==> src/rtl/conv_window_gen.sv <==
// Sliding KxK window generator for a raster-scan pixel stream.
// K-1 line buffers feed a KxK shift array; completed windows are held under valid/ready.
module conv_window_gen #(
  parameter int IMG_W = 28,
  parameter int IMG_H = 28,
  parameter int K     = 7,
  parameter int PW    = 8
) (
  input  logic                clk,
  input  logic                rst,
  input  logic [PW-1:0]       pix_in,
  input  logic                pix_valid,
  input  logic                pix_sof,
  output logic                pix_ready,
  output logic [K*K*PW-1:0]   win,
  output logic                win_valid,
  input  logic                win_ready,
  output logic                win_last,
  output logic                frame_done
);

  localparam int CW = (IMG_W > 1) ? $clog2(IMG_W) : 1;
  localparam int RW = (IMG_H > 1) ? $clog2(IMG_H) : 1;
  localparam int WW = K * K * PW;

  localparam logic [CW-1:0] COL_LAST = CW'(IMG_W - 1);
  localparam logic [RW-1:0] ROW_LAST = RW'(IMG_H - 1);
  localparam logic [CW-1:0] COL_EDGE = CW'(K - 1);
  localparam logic [RW-1:0] ROW_EDGE = RW'(K - 1);

  logic [CW-1:0] col_q, col_d, cur_col;
  logic [RW-1:0] row_q, row_d, cur_row;
  logic          accept, emit, pix_last;

  logic [PW-1:0] lb_mem [K-1][IMG_W];
  logic [PW-1:0] lb_out [K-1];

  logic [WW-1:0] arr_q, arr_d;
  logic [WW-1:0] win_q;
  logic          win_valid_q, win_last_q, frame_done_q;

  assign pix_ready = !win_valid_q || win_ready;
  assign accept    = pix_valid && pix_ready;

  // A start-of-frame pixel is placed at (0,0) whatever the counters say.
  assign cur_col  = pix_sof ? '0 : col_q;
  assign cur_row  = pix_sof ? '0 : row_q;
  assign pix_last = (cur_row == ROW_LAST) && (cur_col == COL_LAST);
  assign emit     = accept && (cur_row >= ROW_EDGE) && (cur_col >= COL_EDGE);

  always_comb begin
    col_d = col_q;
    row_d = row_q;
    if (accept) begin
      if (cur_col == COL_LAST) begin
        col_d = '0;
        row_d = (cur_row == ROW_LAST) ? '0 : cur_row + 1'b1;
      end else begin
        col_d = cur_col + 1'b1;
        row_d = cur_row;
      end
    end
  end

  always_comb begin
    for (int j = 0; j < K - 1; j++) begin
      lb_out[j] = lb_mem[j][cur_col];
    end
  end

  // Line 0 is the oldest row; each accept cascades one column toward it.
  always_ff @(posedge clk) begin
    if (accept) begin
      for (int j = 0; j < K - 2; j++) begin
        lb_mem[j][cur_col] <= lb_mem[j+1][cur_col];
      end
      lb_mem[K-2][cur_col] <= pix_in;
    end
  end

  always_comb begin
    arr_d = arr_q;
    for (int r = 0; r < K; r++) begin
      for (int c = 0; c < K - 1; c++) begin
        arr_d[(r*K+c)*PW +: PW] = arr_q[(r*K+c+1)*PW +: PW];
      end
    end
    for (int r = 0; r < K - 1; r++) begin
      arr_d[(r*K+K-1)*PW +: PW] = lb_out[r];
    end
    arr_d[((K-1)*K+K-1)*PW +: PW] = pix_in;
  end

  always_ff @(posedge clk or posedge rst) begin
    if (rst) begin
      col_q        <= '0;
      row_q        <= '0;
      arr_q        <= '0;
      win_q        <= '0;
      win_valid_q  <= 1'b0;
      win_last_q   <= 1'b0;
      frame_done_q <= 1'b0;
    end else begin
      col_q        <= col_d;
      row_q        <= row_d;
      frame_done_q <= accept && pix_last;
      if (accept) begin
        arr_q <= arr_d;
      end
      // A fresh load wins over a same-cycle consume.
      if (emit) begin
        win_q       <= arr_d;
        win_valid_q <= 1'b1;
        win_last_q  <= pix_last;
      end else if (win_valid_q && win_ready) begin
        win_valid_q <= 1'b0;
        win_last_q  <= 1'b0;
      end
    end
  end

  assign win        = win_q;
  assign win_valid  = win_valid_q;
  assign win_last   = win_last_q;
  assign frame_done = frame_done_q;

endmodule

==> config.mk <==
export PLATFORM = ihp-sg13g2
export DESIGN_NAME = conv_window_gen
export DESIGN_NICKNAME = d
export VERILOG_FILES = /design/src/rtl/conv_window_gen.sv
export SDC_FILE = /design/constraint.sdc
export NUM_CORES = 2
export LEC_CHECK = 0
export BUFFER_PORTS_ARGS = -buffer_cell sg13g2_buf_2
export CAP_MARGIN = 10
export CORE_MARGIN = 22
export CORE_UTILIZATION = 55
export DETAILED_ROUTE_END_ITERATION = 10
export PLACE_DENSITY = 0.79
export SYNTH_ARGS = -nofsm -noshare
export SYNTH_HDL_FRONTEND = slang
export SYNTH_SLANG_ARGS = --single-unit
==> constraint.sdc <==
create_clock -name clk -period 16.3 [get_ports clk]
set_input_delay 3.26 -clock clk [delete_from_list [all_inputs] [get_ports clk]]
set_output_delay 3.26 -clock clk [all_outputs]
set_load 0.02 [all_outputs]
After elaboration in Yosys (flattened, before gate mapping) --
Memories as Yosys holds them, arrays and structs flattened. Index checks and enable logic that the tools add are counted.
Storage, ports and cells: memories 1, input bits 13, bits in latches 0, register bits 797, bits in writable memories 1344, output and inout bits 396, ROM bits 0, word-level logic and storage cells 57
Memories:
- lb_mem | words 6, bits a word 224, rd ports 6, clocked after memory_dff 0, write ports 6, line 35 | logic [PW-1:0] lb_mem [K-1][IMG_W];
Operators by class: equal/unequal tests 2, shifts and indexed selects 0, multiply operators 0, add/sub/neg operators 2, bitwise operators 1, muxes and demuxes 30, div/mod/pow operators 0, reductions and logical operators 10, order comparisons 4
Operators by type and width (number):
- 8-bit binary-select mux with 5-bit select | 6
- 224-bit two-way mux | 1
- 8-bit two-way mux | 13
- 8-bit demux with 5-bit select | 1
- 5-bit two-way mux | 5
- 5-bit by 1-bit adder with 5-bit output, second input constant | 2
- 5-bit equality test, second input constant | 2
- 5-bit by 3-bit greater-or-equal comparator with 1-bit output, second input constant | 2
- 1-bit logical AND | 7
- 6-bit greater-or-equal comparator, second input constant | 1
- 6-bit by 1-bit less-than comparator with 1-bit output, second input constant | 1
- 5-bit NOT with 6-bit output | 1
- 1-bit two-way mux | 4
- 2-bit nonzero test | 1
- 1-bit zero test | 1
- 1-bit logical OR | 1

Depth between registers and ports, before layout --
depth in word-level cells 7, depth in mapped cells 13, depth with buffers taken out 6

Least setup slack after synthesis --
No wires, ideal clock.
kind input-to-output, start point in win_ready, end point out pix_ready, data arrival time 3.430 ns, stages 2, path slack 9.610 ns, data required time 13.040 ns, buffers on the path 1, cell sequence nand2b_1 buf_2
On the way: word-level cells in the longest chain between the ends 1
RTL lines:
- from (decl) | line 17 | input logic win_ready,
- 1-bit logical OR | line 42 | assign pix_ready = !win_valid_q || win_ready;
- to (decl) | line 14 | output logic pix_ready,
No other way between the ends.

Worst setup path after layout --
Same ends and word-level chain as after synthesis.

==> metrics.md <==
| Metric | Value |
|---|---|
| Status | `complete, but fails checks` |
| Failing checks | `fanout limit` |
| Hold slack | `280 ps` |
| Final hold violation count | `0` |
| Crit path DAT | `3610 ps` |
| DR DRC count | `0` |
| Total GRT Usage | `13.1%` |
| Critical-path maximum fanout | `4` |
| Slew Limit Fails | `0` |
| Cell variety after synth | `36` |
| Worst VDD drop | `2.80 mV` |
| Ys flop type | `dfrbpq_1` |
| Final Net Count | `10300` |
| RD Place Congestion | `0.503` |
| Clk slew on worst S/H paths | `20 ps` |
| Synth area leaders | `dfrbpq_1 59%, mux2_1 13%, o21ai_1 4.4%` |
| H-tree Lvls | `6` |
| Ratio of cells with drive above 1 in the final layout | `7.84%` |
| Final core utilization | `62.9%` |
| CP Class | `in2out` |
| LEAKAGE | `8750 nW` |
| Pwr dens | `80.3 nW/um^2` |
| Via-to-Cell Ratio | `6.69` |
| Unrepaired setup endpoints after global routing | `false` |
| Avg Inst Size Synth | `21.7 sq um` |
| Die width | `605 um` |
| Worst setup slack after layout | `9430 ps` |
| Post-Syn Instances | `7972` |
| Area grow syn2layout | `14.1%` |
| Hold-fix buffers, CTS | `0` |
| Initial antenna violation count | `6` |
| Grt total ovfl | `0` |
| Fin area | `197000 sq um` |
| Synth Cell Area | `173000 sq um` |
| Fmax achieved | `146 MHz` |
| WL final | `383000 um` |
| First-pass GRT wire length | `557000 um` |
| Post-DR wirelength/cell | `37.1 um` |
| Fin crit share | `42.1%` |
| Most frequent cell after synthesis | `dfrbpq_1` |
| Postcts setup bufs | `0` |
| Largest net degree at the start of global routing | `17` |
| Via count | `69200` |
| # Taps | `0` |
| Area of the core | `313000 sq um` |
| Max-fanout violation count | `1` |
| Ys Warns | `1` |
| Crit. End Element | `output port` |
| Full die area | `366000 sq um` |
| Post-cts repair resize count | `0` |
| CTS buffer count | `342` |
| Max_cap viols | `0` |
| Commonest cells in the netlist | `2085 x dfrbpq_1, 1192 x mux2_1, 847 x o21ai_1` |
| Vias in the first global route | `68600` |
| Hold Crit Class | `reg2reg` |
| Number of port buffers | `408` |
| Num ports | `409` |
| DP HPWL | `287000 um` |
| Cell row count | `148` |
| Max Clock Skew | `25.6 ps` |
| Max clock buf depth | `4` |
| Dpl ws | `9450 ps` |
| Seq/Total Area, Yosys | `59.1%` |
| Initial DRC count | `5055` |
| Worst-margin pin slew | `1840 ps` |
| Die Y | `605 um` |
| Clk Latency, worst-skew pair | `460 ps` |
| Max-slew headroom | `26.4%` |
| Initial core utilization | `55.2%` |
| First-pass detailed-route iteration total | `5` |
| CP startpoint kind | `primary input` |
| Tmin final | `6870 ps` |
| Post-synthesis register bit count | `2085` |
| Total negative slack | `0 ps` |
| CTS Sinks | `2085` |
| Post-route antenna net violation count | `0` |
| Area after DPL | `181000 sq um` |
| Setup Viol. Count Final | `0` |
| Yosys top cell area share | `59.1%` |
| Dominant cell type by area after synthesis | `dfrbpq_1` |
| Clock root buffer | `buf_16` |
| TritonCTS clock tree | `built` |
| Required time worst endpoint | `13040 ps` |
report_power, final:
group / switching, mW / internal, mW / total [mW]
sequential: 0.457 / 8.36 / 8.82
clock: 1.58 / 3.19 / 4.78
combinational: 1.40 / 0.846 / 2.24
total: 3.43 / 12.4 / 15.8
metal layers:
layer	vias up	GRT usage, %	wire [um]	share of wire (%)
Metal2	33000	31.2	185000	48
Metal3	3087	21.0	171000	44
Metal1	33100	-	-	-
Metal5	-	0	910	0.24
Metal4	89	1.05	26700	7.0
stage by stage:
step                      std cells  power [mW]
after global placement         9990        10.9
final                         10300        15.8
after global routing          10300        16.2
after detailed placement       9990        11.0
after CTS                     10300        15.8
after floorplan                9315        10.6
registers in the layout, summed over array words and instances, names as in the netlist:
signal / cells
frame_done: 1
row_q: 5
col_q: 5
win_valid: 1
win_last: 1
lb_mem: 1344
arr_q: 336
win: 392
logic make-up (layout without fill, tap and decap cells):
group | count (synthesis) | count (layout) | share of synthesized area, %
other | 1 | 1345 | 0.00420
AO/OA/AOI/OAI | 2022 | 2022 | 11.7
multiplexers | 1220 | 1220 | 13.1
flip-flops | 2085 | 2085 | 59.1
buffers and inverters | 913 | 1946 | 7.95
AND/OR/NAND/NOR | 1731 | 1731 | 8.13
worst max-delay path: stages:
cell      delay (ps)
buf_2             60
nand2b_1         150
buf_2            140
final timing paths:
kind,slack [ps],endpoint,depth (start not counted),start
worst max-delay path,9430,pix_ready,3,win_ready
worst min-delay path,280,lb_mem[0][163],2,lb_mem[0][163]
worst max register to register,12340,lb_mem[2][131],16,col_q[1]
worst min register to register,280,lb_mem[0][163],2,lb_mem[0][163]
max in group asynchronous,10950,win[330],11,rst
min in group asynchronous,3160,win[338],2,rst
layout by cell type, fill, tap and decap left out, types with 9 or more instances in the layout:
| master | netlist | layout |
|---|---|---|
| o21ai_1 | 847 | 847 |
| inv_1 | 44 | 44 |
| a221oi_1 | 253 | 253 |
| mux2_1 | 1192 | 1192 |
| nand2b_1 | 164 | 164 |
| nor2_1 | 500 | 500 |
| nor3_1 | 9 | 9 |
| a22oi_1 | 144 | 144 |
| tiehi | 1 | 1344 |
| dfrbpq_1 | 2085 | 2085 |
| mux4_1 | 28 | 28 |
| and2_1 | 108 | 108 |
| nand2_1 | 635 | 635 |
| nand3_1 | 108 | 108 |
| a21oi_1 | 715 | 715 |
| buf_1 | 65 | 1133 |
| or2_1 | 42 | 42 |
| nor2b_1 | 55 | 55 |
| buf_16 | 8 | 357 |
| nand3b_1 | 47 | 47 |
| a21o_1 | 63 | 63 |
| nor2_2 | 22 | 22 |
| buf_2 | 256 | 408 |
layout make-up:
class | instances | area, sq um
fill | 14100 | 116000
multi-input combinational | 4973 | 57000
clock buffer | 358 | 16200
inverter | 47 | 261
sequential | 2085 | 102000
timing repair buffer | 1541 | 11900
tie | 1344 | 9750
antenna | 1 | 5.44
No activity file was read; power rests on OpenSTA's default activity.
